<file path="src/rtl/simon_score_keeper_pkg.sv">
`default_nettype none
// ---------------------------------------------------------------------------
// simon_pkg : shared types and helpers for the Simon score keeper
// Rev 1.0
// ---------------------------------------------------------------------------
package simon_pkg;

  localparam int SCORE_W = 6;

  typedef enum logic [1:0] {
    IDLE = 2'd0,
    PLAY = 2'd1,
    OVER = 2'd2
  } game_state_t;

  function automatic logic [SCORE_W-1:0] sat_next_score(
    input logic [SCORE_W-1:0] score,
    input logic [SCORE_W-1:0] max_score
  );
    return (score >= max_score) ? max_score : score + SCORE_W'(1);
  endfunction

endpackage
`default_nettype wire

</file>
<file path="src/rtl/simon_score_keeper_if.sv">
`default_nettype none
// ---------------------------------------------------------------------------
// simon_score_keeper_if : game events in, score/display status out
// Rev 1.0
// ---------------------------------------------------------------------------
interface simon_score_keeper_if;
  import simon_pkg::*;

  logic               start_game;
  logic               round_pass;
  logic               round_fail;
  logic               show_best;
  logic [SCORE_W-1:0] result_data;
  logic               game_active;
  logic               game_over;
  logic               won;
  logic               new_record;
  logic               display_blank;

  modport master (
    output start_game, round_pass, round_fail, show_best,
    input  result_data, game_active, game_over, won, new_record, display_blank
  );

  modport slave (
    input  start_game, round_pass, round_fail, show_best,
    output result_data, game_active, game_over, won, new_record, display_blank
  );

endinterface
`default_nettype wire

</file>
<file path="src/rtl/simon_score_keeper_blink_timer.sv">
`default_nettype none
// ---------------------------------------------------------------------------
// blink_timer : toggles phase every PERIOD enabled cycles; clear wins
// Rev 1.0
// ---------------------------------------------------------------------------
module blink_timer #(
  parameter int PERIOD = 25_000_000
) (
  input  logic clk,
  input  logic reset,
  input  logic enable,
  input  logic clear,
  output logic phase
);

  localparam int              CNT_W    = (PERIOD > 1) ? $clog2(PERIOD) : 1;
  localparam logic [CNT_W-1:0] CNT_LAST = CNT_W'(PERIOD - 1);

  logic [CNT_W-1:0] cnt_q, cnt_d;
  logic             phase_q, phase_d;

  always_comb begin
    cnt_d   = cnt_q;
    phase_d = phase_q;
    if (clear) begin
      cnt_d   = '0;
      phase_d = 1'b0;
    end else if (enable) begin
      if (cnt_q == CNT_LAST) begin
        cnt_d   = '0;
        phase_d = ~phase_q;
      end else begin
        cnt_d = cnt_q + CNT_W'(1);
      end
    end
  end

  always_ff @(posedge clk) begin
    if (reset) begin
      cnt_q   <= '0;
      phase_q <= 1'b0;
    end else begin
      cnt_q   <= cnt_d;
      phase_q <= phase_d;
    end
  end

  assign phase = phase_q;

endmodule
`default_nettype wire

</file>
<file path="src/rtl/simon_score_keeper.sv">
`default_nettype none
// ---------------------------------------------------------------------------
// simon_score_keeper : game-phase FSM, round score and session best score
// Rev 1.0
// ---------------------------------------------------------------------------
module simon_score_keeper
  import simon_pkg::*;
#(
  parameter int MAX_SCORE    = 63,
  parameter int BLINK_CYCLES = 25_000_000
) (
  input  logic                clk,
  input  logic                reset,
  simon_score_keeper_if.slave bus
);

  localparam logic [SCORE_W-1:0] MAX_VAL  = SCORE_W'(MAX_SCORE);
  localparam logic [SCORE_W-1:0] LAST_RND = SCORE_W'(MAX_SCORE - 1);

  game_state_t        state_q, state_d;
  logic [SCORE_W-1:0] score_q, score_d;
  logic [SCORE_W-1:0] best_q, best_d;
  logic               won_q, won_d;
  logic               new_record_q, new_record_d;
  logic               game_active_q, game_active_d;
  logic               game_over_q, game_over_d;
  logic               blink_clear;
  logic               blink_phase;

  always_comb begin
    state_d      = state_q;
    score_d      = score_q;
    best_d       = best_q;
    won_d        = won_q;
    new_record_d = new_record_q;
    unique case (state_q)
      IDLE: begin
        if (bus.start_game) begin
          state_d = PLAY;
          score_d = '0;
        end
      end
      PLAY: begin
        if (bus.start_game) begin
          score_d = '0;
        end else if (bus.round_fail) begin
          state_d = OVER;
        end else if (bus.round_pass) begin
          score_d = sat_next_score(score_q, MAX_VAL);
          if (score_q == LAST_RND) begin
            won_d   = 1'b1;
            state_d = OVER;
          end
        end
      end
      OVER: begin
        if (bus.start_game) begin
          state_d      = PLAY;
          score_d      = '0;
          won_d        = 1'b0;
          new_record_d = 1'b0;
        end
      end
      default: state_d = IDLE;
    endcase

    // Record check uses the score being registered on the entry edge.
    if (state_q != OVER && state_d == OVER && score_d > best_q) begin
      best_d       = score_d;
      new_record_d = 1'b1;
    end

    game_active_d = (state_d == PLAY);
    game_over_d   = (state_d == OVER);
  end

  always_ff @(posedge clk) begin
    if (reset) begin
      state_q       <= IDLE;
      score_q       <= '0;
      best_q        <= '0;
      won_q         <= 1'b0;
      new_record_q  <= 1'b0;
      game_active_q <= 1'b0;
      game_over_q   <= 1'b0;
    end else begin
      state_q       <= state_d;
      score_q       <= score_d;
      best_q        <= best_d;
      won_q         <= won_d;
      new_record_q  <= new_record_d;
      game_active_q <= game_active_d;
      game_over_q   <= game_over_d;
    end
  end

  assign blink_clear = (state_q == OVER) != (state_d == OVER);

  blink_timer #(
    .PERIOD (BLINK_CYCLES)
  ) u_blink_timer (
    .clk    (clk),
    .reset  (reset),
    .enable (state_q == OVER),
    .clear  (blink_clear),
    .phase  (blink_phase)
  );

  assign bus.result_data   = bus.show_best ? best_q : score_q;
  assign bus.game_active   = game_active_q;
  assign bus.game_over     = game_over_q;
  assign bus.won           = won_q;
  assign bus.new_record    = new_record_q;
  assign bus.display_blank = blink_phase;

endmodule
`default_nettype wire
</file>
<file path="src/flat_wrapper.sv">
// flat-port wrapper written by rule: the top's interface ports become plain ports
module simon_score_keeper_flat import simon_pkg::*;
#(
  parameter int MAX_SCORE    = 63,
  parameter int BLINK_CYCLES = 25_000_000
)
  (clk, reset, bus_start_game, bus_round_pass, bus_round_fail, bus_show_best, bus_result_data, bus_game_active, bus_game_over, bus_won, bus_new_record, bus_display_blank);
  simon_score_keeper_if bus_i ();
  input  logic clk;
  input  logic reset;
  input wire logic [$bits(bus_i.start_game)-1:0] bus_start_game;
  input wire logic [$bits(bus_i.round_pass)-1:0] bus_round_pass;
  input wire logic [$bits(bus_i.round_fail)-1:0] bus_round_fail;
  input wire logic [$bits(bus_i.show_best)-1:0] bus_show_best;
  output wire logic [$bits(bus_i.result_data)-1:0] bus_result_data;
  output wire logic [$bits(bus_i.game_active)-1:0] bus_game_active;
  output wire logic [$bits(bus_i.game_over)-1:0] bus_game_over;
  output wire logic [$bits(bus_i.won)-1:0] bus_won;
  output wire logic [$bits(bus_i.new_record)-1:0] bus_new_record;
  output wire logic [$bits(bus_i.display_blank)-1:0] bus_display_blank;
  assign bus_i.start_game = bus_start_game;
  assign bus_i.round_pass = bus_round_pass;
  assign bus_i.round_fail = bus_round_fail;
  assign bus_i.show_best = bus_show_best;
  assign bus_result_data = bus_i.result_data;
  assign bus_game_active = bus_i.game_active;
  assign bus_game_over = bus_i.game_over;
  assign bus_won = bus_i.won;
  assign bus_new_record = bus_i.new_record;
  assign bus_display_blank = bus_i.display_blank;
  simon_score_keeper #(.MAX_SCORE(MAX_SCORE), .BLINK_CYCLES(BLINK_CYCLES)) u_core (.clk(clk), .reset(reset), .bus(bus_i));
endmodule
</file>
<file path="config.mk">
export PLATFORM = asap7
export DESIGN_NAME = simon_score_keeper_flat
export DESIGN_NICKNAME = d
export VERILOG_FILES = /design/src/rtl/simon_score_keeper_pkg.sv /design/src/rtl/simon_score_keeper_if.sv /design/src/rtl/simon_score_keeper_blink_timer.sv /design/src/rtl/simon_score_keeper.sv /design/src/flat_wrapper.sv
export SDC_FILE = /design/constraint.sdc
export NUM_CORES = 1
export LEC_CHECK = 0
export ABC_AREA = 0
export BUFFER_PORTS_ARGS = -buffer_cell BUFx4_ASAP7_75t_R
export CAP_MARGIN = 20
export CORE_MARGIN = 1.2
export CORE_UTILIZATION = 40
export CORNER = TC
export CTS_CLUSTER_DIAMETER = 20
export CTS_CLUSTER_SIZE = 16
export DETAILED_ROUTE_END_ITERATION = 12
export GPL_ROUTABILITY_DRIVEN = 1
export PLACE_DENSITY = 0.56
export RECOVER_POWER = 50
export SETUP_SLACK_MARGIN = 40.0
export SKIP_LAST_GASP = 1
export SLEW_MARGIN = 20
export SYNTH_ARGS = -nofsm -noshare
export SYNTH_HDL_FRONTEND = slang
export SYNTH_HIERARCHICAL = 1
export SYNTH_MINIMUM_KEEP_SIZE = 0
export SYNTH_SLANG_ARGS = --single-unit
</file>
<file path="constraint.sdc">
# times in ps, capacitances in fF
create_clock -name clk -period 410 [get_ports clk]
set_input_delay 41 -clock clk [delete_from_list [all_inputs] [get_ports clk]]
set_output_delay 41 -clock clk [all_outputs]
set_load 0.5 [all_outputs]
</file>
[Yosys cells after proc, flatten, opt, wreduce, memory -nomap -nowiden]
Cells that the tools add are included.
Word-level totals
  flip-flop bits (word level): 44
  bits of input ports: 6
Operators by class
  $add $sub $neg: 2
  magnitude comparators: 2
  equal/unequal tests: 13
  mux-type cells: 22
  bitwise gates (word level): 1
  reductions and logical operators: 11
Operators by type and width (number)
  2-to-1 mux 6 bit: 6
  adder 25 x 1 -> 25 bit (second input constant): 1
  equality test 25 bit (second input constant): 1
  2-to-1 mux 25 bit: 1
  one-hot mux 6 bit (2 select lines): 1
  2-to-1 mux 2 bit: 5
  inequality test 2 bit (second input constant): 5
  2-to-1 mux 1 bit: 7
  adder 6 x 1 -> 6 bit (second input constant): 1
  equality test 6 bit (second input constant): 1
  greater-or-equal comparator 6 bit (second input constant): 1
  greater-than comparator 6 bit: 1
  AND reduction 6 bit: 1
  nonzero test 2 bit: 3
  equality test 2 x 1 -> 1 bit (second input constant): 2
  equality test 2 bit (second input constant): 2
  one-hot mux 2 bit (2 select lines): 1
  AND reduction 2 bit: 2
  OR reduction 2 bit: 2
  logical AND 1 bit: 2
  logical NOT 2 bit: 1
  inequality test 2 x 1 -> 1 bit (second input constant): 1
  one-hot mux 1 bit (2 select lines): 1
  inequality test 1 bit: 1
  NOT 1 bit: 1

[Logic depth before layout (Yosys ltp)]
Gate-level depths: netlist of the first run.
  word-level depth: 11
  mapped depth: 10
  gate-level depth less buffers: 8

[By module]
The synthesis of the first run kept the hierarchy.
By module, submodules not included
  blink_timer: times used 1, cells an instance 140, area each 19.523 um^2, seq. area each 7.582 um^2
  simon_score_keeper: times used 1, cells an instance 154, area each 18.823 um^2, seq. area each 4.666 um^2

[Worst setup path before layout of the first run]
No wires, ideal clock.
  path kind: reg-to-reg
  from: register, netlist name u_core/bus.game_over
  to: register u_core.best_q[0]
  library setup time: 19.6 ps
  arrival time: 376.6 ps
  setup slack: 13.8 ps
  cell stages (with the launch flop): 10
  path through: DFFHQNx1 > INVx5 > OR3x1 > BUFx6f > OR4x1 > AO221x1 > AOI211x1 > AOI221x1 > AOI21x1 > OA21x2
RTL lines
  end signal, assigned: RTL line simon_score_keeper.sv:89  | best_q <= best_d;
  end, declared: RTL line simon_score_keeper.sv:22  | logic [SCORE_W-1:0] best_q, best_d;

==> results.py, run 1 <==
metrics = {
    "detailed_routing": {
        "drtIter0Drc": 89,
        "wl_m3_um": 332,
        "drtAntennaViolNets": 0,
        "wl_m2_um": 325,
        "totalWireLength_um": 718,
        "drc_errors": 0,
        "route.m4.wl_um": 43,
        "vias": 2737,
        "drt_pass1_iterations": 3,
        "avgViaCountPerCell": 6.929,
        "wire_per_inst_um": 1.818,
    },
    "global_route": {
        "grt-ovfl-total": 0,
        "grt_max_degree": 17,
        "grt_pass1_vias": 2448,
        "grt_pass1_wl_um": 1157,
        "grt.total_usage": 0.05847,
    },
    "hold_path": {
        "hold_start": "reset",
        "whs_path_depth": 2,
        "holdPathEnd": "u_core/bus.game_over$_SDFF_PP0_",
        "hold_path.class": "input pin to flop",
    },
    "pwr": {
        "power_density_nw_per_um2": 5076,
        "vdd_ir_drop_max_v": 0.001782,
        "p_leak_nw": 42.96,
        "pwr-share-seq": 0.555,
        "intPower_mw": 0.1649,
        "switching_share": 0.2492,
        "pwr-share-comb": 0.099,
        "clockPowerShare": 0.346,
        "p_switching_mw": 0.05474,
    },
    "layout": {
        "final_cell_mix": "DFFHQNx1 (42), OR3x1 (25), INVx1 (24), OA21x2 (21), NAND2x1 (19)",
        "fin_area_um2": 43.27,
        "regArea_um2": 12.25,
        "fin_cells": 395,
        "drive_gt1_frac": 0.3938,
        "fillers": 486,
        "multiInputGateArea_um2": 23.65,
        "fin_nets": 330,
        "final_common_cell": "DFFHQNx1",
        "area_delta_synth_final_pct": 12.85,
        "diodes": 0,
    },
    "worst_setup_path": {
        "worst-path-buf-inv": 3,
        "r2r_cells": 9,
        "worstReg2RegStart": "u_core/bus.game_active$_SDFF_PP0_",
        "r2r-end": "u_core/best_q[3]$_SDFFE_PP0P_",
        "cp_max_fo": 7,
        "cpLargestDelayFamily": "compound AO/OA/AOI/OAI gates",
        "critPathMaxStageDelay_ps": 81,
        "crit_required_ps": 452,
        "crit_path_top_delay_cell": "DFFHQNx1",
        "end_kind": "flop",
        "startpoint_type": "flop",
        "cp.arrival_ps": 419,
        "crit_chain": "INVx2 > AO21x1 > BUFx2 > AO221x1 > AND5x1 > AO31x2 > AOI21x1 > BUFx3 > OAI21x1",
        "ff2ff_setup_slack_ps": 33,
        "crit_type": "flop to flop",
    },
    "sta": {
        "finalCritPeriodShare": 0.9186,
        "hold_violations": 0,
        "skew_ps": 6.694,
        "timing.final.crit_period_ps": 376.6,
        "rsz0062_at_grt": "true",
        "relSlewSlack": 0.7370,
        "fin_ws_ps": 33.37,
        "drv_slew": 0,
        "worst_slew_pin_slew_ps": 84.15,
        "tns_ps": 0,
        "fmax_ghz": 2.655,
        "setup_viol": 0,
    },
    "cts": {
        "clk_pin_slew_worst_paths_ps": 42,
        "clockBufferDepth": 2,
        "cts_buffers": 5,
        "clk_latency_ps": 56,
        "cts_htree_levels": 2,
        "cts_tree": "done",
        "root_buffer": "BUFx2",
        "clock_sinks": 42,
        "cts_hold_repair.buffers": 0,
    },
    "die": {
        "initial_core_util": 0.4175,
        "die_h_um": 12.19,
        "die_area_um2": 148.6,
        "fp.coreArea_um2": 91.85,
        "ioPinCount": 17,
        "rows": 35,
        "die_x_um": 12.19,
    },
    "yosys": {
        "syn_inst": 294,
        "postSynthAreaPerCell_um2": 0.1304,
        "synth_nets": 300,
        "async_flop_share": 0,
        "yosysUniqueCellTypes": 40,
        "ys.flop_type": "DFFHQNx1",
        "ys_seq_elements": 42,
        "yosysWarnings": 34,
        "ys_seq_area_frac": 0.3194,
        "syn_area_um2": 38.35,
    },
    "place": {
        "dp.cells": 376,
        "placed_area_um2": 41.44,
        "gp_congestion": 0.5445,
        "place_ws_ps": 13.70,
        "place.detailed.hpwl_um": 530.5,
        "port_buffers": 16,
    },
    "run": {
        "cap_violations": 0,
    },
    "status": {
        "outcome": "finished, final reports clean",
    },
}
==> state kept, by name, summed over array words and instances, names as in the netlist <==
signal,flops
u_core/u_blink_timer/cnt_q,25
u_core/best_q,6
u_core/score_q,6
u_core/bus.game_active,1
u_core/bus.game_over,1
u_core/bus.new_record,1
u_core/bus.won,1
u_core/u_blink_timer/phase,1
==> worst register-to-register path, stage by stage (launching register included) <==
cell,delay [ps]
DFFHQNx1,81
INVx2,26
AO21x1,36
BUFx2,36
AO221x1,41
AND5x1,47
AO31x2,32
AOI21x1,25
BUFx3,28
OAI21x1,12
==> metal layers <==
layer	GRT usage	vias up	share of wire
M6	0	0	0
M7	0	-	0
M5	0.01289	0	0.022
M4	0.01410	17	0.060
M2	0.1454	1501	0.45
M1	-	1106	-
M3	0.1117	113	0.46
==> area by class of cell <==
class | instances | share of cell area
sequential | 42 | 0.2830
clock buffer | 7 | 0.01786
clock inverter | 1 | 0.001685
tap | 70 | 0.04717
timing repair buffer | 35 | 0.07581
inverter | 26 | 0.02796
multi-input combinational | 214 | 0.5465
==> worst max path at each step <==
stage,from,to,slack [ps],depth (start not counted)
global placement,u_core/bus.game_over$_SDFF_PP0_,u_core/bus.new_record$_SDFFE_PP0P_,21,8
global route,u_core/bus.game_active$_SDFF_PP0_,u_core/best_q[5]$_SDFFE_PP0P_,21,10
finish,u_core/bus.game_active$_SDFF_PP0_,u_core/best_q[3]$_SDFFE_PP0P_,33,9
floorplan,u_core/bus.game_over$_SDFF_PP0_,u_core/best_q[0]$_SDFFE_PP0P_,17,9
detailed placement,u_core/bus.game_over$_SDFF_PP0_,u_core/best_q[0]$_SDFFE_PP0P_,14,8
CTS,u_core/bus.game_active$_SDFF_PP0_,u_core/best_q[3]$_SDFFE_PP0P_,40,10
==> power by group through the flow <==
| stage | Combinational [mW] | Sequential (mW) | Clock (mW) |
|---|---|---|---|
| 2_1_floorplan | 0.0164 | 0.127 | 0 |
| 3_5_place_dp | 0.0209 | 0.127 | 0 |
| 5_1_grt | 0.0229 | 0.122 | 0.0803 |
| 3_3_place_gp | 0.0210 | 0.127 | 0 |
| 6_report | 0.0218 | 0.122 | 0.0761 |
| 4_1_cts | 0.0214 | 0.122 | 0.0770 |
==> synthesized netlist by cell type (10+ instances only) <==
| cell | n | area (µm²) |
|---|---|---|
| NOR2x1 | 15 | 1.312 |
| OR2x2 | 12 | 1.050 |
| DFFHQNx1 | 42 | 12.25 |
| AND2x2 | 11 | 0.9623 |
| INVx1 | 25 | 1.094 |
| NAND2x1 | 19 | 1.662 |
| XOR2x2 | 10 | 1.604 |
| OAI21x1 | 10 | 1.166 |
| OR4x1 | 17 | 1.735 |
| OA21x2 | 21 | 2.143 |
| OR3x1 | 25 | 2.187 |
| AND3x1 | 12 | 1.050 |
==> through the flow <==
stage	hold slack (ps)	utilization	total power [mW]
after CTS	12.03	0.4689	0.2202
final	11.98	0.4711	0.2197
after global placement	70.12	0.4511	0.1484
after global routing	12.97	0.4711	0.2250
after detailed placement	71.52	0.4511	0.1483
after floorplan	53.82	-	0.1436
==> repair_timing <==
action	4_1_cts	5_1_grt
setup endpoints to repair	7	7
gates cloned	0	1
resized for setup	2	3
pin swaps	5	9
setup buffers	8	2
==> logic make-up (layout without fill, tap and decap cells) <==
group | count (synthesis) | after routing | synth area share
AOI/OAI and AO/OA | 60 | 60 | 0.2038
buffers and inverters | 39 | 69 | 0.06692
adders and majority gates | 1 | 1 | 0.003422
DFF | 42 | 42 | 0.3194
xor gates and xnor gates | 14 | 14 | 0.05894
and+or+nand+nor | 138 | 139 | 0.3475
Power figures use the tool's default switching activity.
==> run 2, diff against run 1 <==
--- a/config.mk
+++ b/config.mk
@@ -8,6 +8,7 @@
 export ABC_AREA = 0
 export BUFFER_PORTS_ARGS = -buffer_cell BUFx4_ASAP7_75t_R
 export CAP_MARGIN = 20
+export CORE_ASPECT_RATIO = 0.6
 export CORE_MARGIN = 1.2
 export CORE_UTILIZATION = 40
 export CORNER = TC
==> results.py, run 2 (synthesized netlist as in run 1, its figures left out) <==
metrics = {
    "hold_path": {
        "whs_path_depth": 2,
        "holdPathEnd": "u_core/bus.game_over$_SDFF_PP0_",
        "hold_start": "reset",
        "hold_path.class": "input pin to flop",
    },
    "detailed_routing": {
        "totalWireLength_um": 780,
        "drt_pass1_iterations": 2,
        "wire_per_inst_um": 2.058,
        "drc_errors": 0,
        "drtAntennaViolNets": 0,
        "avgViaCountPerCell": 7.375,
        "drtIter0Drc": 70,
        "vias": 2795,
    },
    "worst_setup_path": {
        "crit_required_ps": 457,
        "r2r_cells": 9,
        "crit_chain": "INVx5 > OR3x1 > BUFx2 > OR3x1 > AO32x1 > AOI211x1 > AOI221x1 > AOI21x1 > OA21x2",
        "end_kind": "flop",
        "critPathMaxStageDelay_ps": 75,
        "crit_path_top_delay_cell": "DFFHQNx1",
        "cp.arrival_ps": 426,
        "crit_type": "flop to flop",
        "cp_max_fo": 7,
        "ff2ff_setup_slack_ps": 31,
        "worstReg2RegStart": "u_core/bus.game_over$_SDFF_PP0_",
        "startpoint_type": "flop",
        "crit_top_cell": "OR3x1",
        "r2r-end": "u_core/best_q[4]$_SDFFE_PP0P_",
    },
    "cts": {
        "cts_buffers": 5,
        "clk_latency_ps": 58,
        "cts_hold_repair.buffers": 0,
        "clk_pin_slew_worst_paths_ps": 24,
        "cts_htree_levels": 2,
        "cts_tree": "done",
        "root_buffer": "BUFx4",
        "clockBufferDepth": 2,
        "clock_sinks": 42,
    },
    "die": {
        "die_x_um": 15.04,
        "die_h_um": 9.984,
        "initial_core_util": 0.4181,
        "ioPinCount": 17,
        "fp.coreArea_um2": 91.72,
        "rows": 27,
        "die_area_um2": 150.2,
    },
    "sta": {
        "tns_ps": 0,
        "hold_violations": 0,
        "drv_slew": 0,
        "setup_viol": 0,
        "rsz0062_at_grt": "true",
        "skew_ps": 4.277,
        "relSlewSlack": 0.6401,
        "worst_slew_pin_slew_ps": 115.2,
        "timing.final.crit_period_ps": 378.6,
        "fmax_ghz": 2.641,
        "finalCritPeriodShare": 0.9235,
    },
    "global_route": {
        "grt-ovfl-total": 0,
        "grt_pass1_wl_um": 1231,
        "grt.total_usage": 0.06485,
        "grt_max_degree": 17,
        "grt_pass1_vias": 2377,
    },
    "pwr": {
        "intPower_mw": 0.1679,
        "power_density_nw_per_um2": 5198,
        "pwr-share-comb": 0.101,
        "pwr-share-seq": 0.548,
        "p_switching_mw": 0.05466,
        "clockPowerShare": 0.351,
        "vdd_ir_drop_max_v": 0.001275,
        "p_leak_nw": 43.04,
        "switching_share": 0.2455,
        "finalPower_mw": 0.2226,
    },
    "place": {
        "gp_congestion": 0.5730,
        "port_buffers": 16,
        "place.detailed.hpwl_um": 572.8,
    },
    "layout": {
        "final_cell_mix": "DFFHQNx1 (41), INVx1 (25), OR3x1 (25), BUFx4 (21), OA21x2 (21)",
        "largest_reg_flops": 25,
        "top_regs": "u_core/u_blink_timer/cnt_q (25), u_core/best_q (6), u_core/score_q (6)",
        "drive_gt1_frac": 0.3938,
        "diodes": 0,
        "area_delta_synth_final_pct": 11.71,
        "regMostFlops": "u_core/u_blink_timer/cnt_q",
        "fin_nets": 330,
        "final_common_cell": "DFFHQNx1",
    },
    "run": {
        "cap_violations": 0,
    },
    "status": {
        "outcome": "finished, final reports clean",
    },
}
[run 2: routing by layer]
metal	vias to the layer above	track usage	wire, µm
M7	-	0	0
M1	1103	-	-
M5	0	0.01380	13
M2	1483	0.2025	422
M4	16	0.02326	86
M3	193	0.08042	258
M6	0	0	0
[run 2: per-stage QoR]
stage | instances | cell area [µm²] | hold WS [ps] | setup WS, ps | utilization
after global placement | 359 | 40.88 | 71.24 | 21.87 | 0.4457
after global routing | 379 | 42.84 | 13.78 | 18.24 | 0.4670
after floorplan | 294 | 38.35 | 53.82 | 17.31 | -
after detailed placement | 359 | 40.88 | 70.74 | 22.71 | 0.4457
final | 379 | 42.84 | 15.74 | 31.36 | 0.4670
after CTS | 378 | 42.87 | 11.68 | 38.18 | 0.4673
[run 2: power groups by stage]
stage,logic [mW],clock network [mW],registers (mW)
2_1_floorplan,0.0164,0,0.127
3_3_place_gp,0.0210,0,0.127
3_5_place_dp,0.0209,0,0.127
4_1_cts,0.0222,0.0800,0.122
5_1_grt,0.0235,0.0839,0.122
6_report,0.0224,0.0782,0.122
[run 2: final cells by class]
cell class                 count  area (µm²)
timing repair buffer          36       3.368
fill                         483       48.89
clock inverter                 1      0.1021
inverter                      26       1.196
multi-input combinational    213       23.55
tap                           54       1.575
sequential                    42       12.26
clock buffer                   7      0.7873
[run 2: what timing repair did]
item,CTS,global route
setup endpoints to repair,7,7
pin swaps,14,14
resized for setup,5,2
setup buffers,11,1
gates cloned,0,0
[run 2: critical path, delay by kind of cell (launching register included)]
kind                   cells  cell delay, ps
AND/OR/NAND/NOR            2              73
flip-flops                 1              75
AO/OA/AOI/OAI              5             176
buffers and inverters      2              43
[run 2: worst max-delay path by stage]
stage                               startpoint                                  to  slack [ps]  cells after the start
2_1_floorplan  u_core/bus.game_over$_SDFF_PP0_       u_core/best_q[0]$_SDFFE_PP0P_          17                      9
3_3_place_gp      u_core/score_q[1]$_SDFF_PP0_       u_core/best_q[0]$_SDFFE_PP0P_          22                      9
3_5_place_dp      u_core/score_q[1]$_SDFF_PP0_       u_core/best_q[0]$_SDFFE_PP0P_          23                      9
4_1_cts        u_core/bus.game_over$_SDFF_PP0_  u_core/bus.new_record$_SDFFE_PP0P_          38                      9
5_1_grt        u_core/bus.game_over$_SDFF_PP0_       u_core/best_q[5]$_SDFFE_PP0P_          18                      9
6_report       u_core/bus.game_over$_SDFF_PP0_       u_core/best_q[4]$_SDFFE_PP0P_          31                      9
==> run 3, diff against run 2 <==
==> constraint.sdc (replaced) <==
# times in ps, capacitances in fF
create_clock -name clk -period 460 [get_ports clk]
set_input_delay 46 -clock clk [delete_from_list [all_inputs] [get_ports clk]]
set_output_delay 46 -clock clk [all_outputs]
set_load 0.5 [all_outputs]
==> results.py, run 3 (synthesized netlist as in run 1, its figures left out) <==
metrics = {
    "run": {
        "cap_violations": 0,
    },
    "sta": {
        "fmax_ghz": 2.384,
        "setup_viol": 0,
        "finalCritPeriodShare": 0.9119,
        "tns_ps": 0,
        "whs_ps": 21.67,
        "rsz0062_at_grt": "false",
        "hold_violations": 0,
        "skew_ps": 3.545,
        "drv_slew": 0,
        "relSlewSlack": 0.7340,
        "worst_slew_pin_slew_ps": 85.13,
        "timing.final.crit_period_ps": 419.5,
    },
    "hold_path": {
        "hold_start": "reset",
        "holdPathEnd": "u_core/bus.game_over$_SDFF_PP0_",
        "hold_path.class": "input pin to flop",
        "whs_path_depth": 2,
    },
    "global_route": {
        "grt_pass1_wl_um": 1141,
        "grt_max_degree": 17,
        "grt-ovfl-total": 0,
        "grt_pass1_vias": 2221,
        "grt.total_usage": 0.06058,
    },
    "die": {
        "die_area_um2": 150.2,
        "ioPinCount": 17,
        "fp.coreArea_um2": 91.72,
        "initial_core_util": 0.4181,
        "die_x_um": 15.04,
        "rows": 27,
        "die_h_um": 9.984,
    },
    "worst_setup_path": {
        "crit_path_top_delay_cell": "DFFHQNx1",
        "crit_required_ps": 505,
        "startpoint_type": "flop",
        "crit_chain": "INVx5 > OR3x1 > OR4x1 > AO221x1 > AO211x2 > OR4x1 > AOI21x1 > OA21x2",
        "crit_top_cell": "OR4x1",
        "worstReg2RegStart": "u_core/bus.game_over$_SDFF_PP0_",
        "ff2ff_setup_slack_ps": 41,
        "r2r_cells": 8,
        "critPathMaxStageDelay_ps": 78,
        "r2r-end": "u_core/best_q[1]$_SDFFE_PP0P_",
        "cp_max_fo": 10,
        "cp.arrival_ps": 465,
        "cpLargestDelayFamily": "simple AND/OR/NAND/NOR gates",
        "path_depth": 8,
        "worst-path-buf-inv": 1,
        "end_kind": "flop",
        "crit_type": "flop to flop",
    },
    "cts": {
        "root_buffer": "BUFx4",
        "cts_hold_repair.buffers": 0,
        "clk_latency_ps": 57,
        "clockBufferDepth": 2,
        "postCtsSetupBuffers": 0,
        "cts_buffers": 5,
        "cts_htree_levels": 2,
        "clock_sinks": 42,
        "ctsResizeCount": 0,
        "clk_pin_slew_worst_paths_ps": 24,
        "cts_tree": "done",
    },
    "place": {
        "port_buffers": 16,
        "place.detailed.hpwl_um": 558.4,
        "gp_congestion": 0.5878,
    },
    "detailed_routing": {
        "wire_per_inst_um": 2.008,
        "route.m4.wl_um": 80,
        "totalWireLength_um": 727,
        "wl_m2_um": 396,
        "drtIter0Drc": 65,
        "avgViaCountPerCell": 7.494,
        "drt_pass1_iterations": 3,
        "drc_errors": 0,
        "vias": 2713,
        "drtAntennaViolNets": 0,
        "wl_m3_um": 236,
    },
    "layout": {
        "diodes": 0,
        "regMostFlops": "u_core/u_blink_timer/cnt_q",
        "drive_gt1_frac": 0.3506,
        "post-route-util": 0.4505,
        "largest_reg_flops": 25,
        "area_delta_synth_final_pct": 7.758,
        "fin_nets": 313,
        "final_common_cell": "DFFHQNx1",
        "top_regs": "u_core/u_blink_timer/cnt_q (25), u_core/best_q (6), u_core/score_q (6)",
        "final_cell_mix": "DFFHQNx1 (42), INVx1 (25), OR3x1 (25), BUFx4 (21), OA21x2 (21)",
    },
    "pwr": {
        "power_density_nw_per_um2": 4759,
        "p_leak_nw": 39.76,
        "finalPower_mw": 0.1966,
        "vdd_ir_drop_max_v": 0.001587,
    },
    "status": {
        "outcome": "finished, final reports clean",
    },
}
run 3: cell count changes in the layout (fill, tap and decap cells not counted), moves of 2 or more:
cell / change
BUFx3: -12
BUFx2: -4
AO21x2: -2
AO21x1: +2
run 3: cell type report:
type,count,area [µm²]
multi-input combinational,213,23.52
inverter,26,1.196
fill,463,50.40
sequential,42,12.25
timing repair buffer,19,1.881
tap,54,1.575
clock buffer,8,0.9040
run 3: how the worst max path moves through the flow:
| stage | from | end | slack [ps] |
|---|---|---|---|
| after floorplan | u_core/bus.game_over$_SDFF_PP0_ | u_core/best_q[0]$_SDFFE_PP0P_ | 64 |
| after global placement | u_core/bus.game_over$_SDFF_PP0_ | u_core/best_q[1]$_SDFFE_PP0P_ | 45 |
| after detailed placement | u_core/bus.game_over$_SDFF_PP0_ | u_core/best_q[2]$_SDFFE_PP0P_ | 44 |
| after CTS | u_core/bus.game_over$_SDFF_PP0_ | u_core/best_q[2]$_SDFFE_PP0P_ | 45 |
| after global routing | u_core/bus.game_over$_SDFF_PP0_ | u_core/best_q[2]$_SDFFE_PP0P_ | 33 |
| final | u_core/bus.game_over$_SDFF_PP0_ | u_core/best_q[1]$_SDFFE_PP0P_ | 41 |
run 3: power by group:
group,internal [mW],switching [mW],total (mW),leakage [nW]
Clock,0.0349,0.0347,0.0695,1.11
Combinational,0.00809,0.0101,0.0182,29.5
Sequential,0.108,0.000847,0.109,9.19
run 3: metal layers:
layer  track usage  share of wire  vias up
M7               0              0        -
M4         0.02299           0.11       18
M2          0.1885           0.54     1469
M5         0.01408          0.019        0
M6               0              0        0
M1               -              -     1069
M3         0.07375           0.32      157
run 3: per-stage QoR:
step / area, µm² / instances / setup WS [ps]
3_5_place_dp: 40.44 / 354 / 43.58
6_report: 41.32 / 362 / 40.54
5_1_grt: 41.32 / 362 / 32.96
2_1_floorplan: 38.35 / 294 / 63.77
4_1_cts: 41.35 / 362 / 44.53
3_3_place_gp: 40.44 / 354 / 44.66
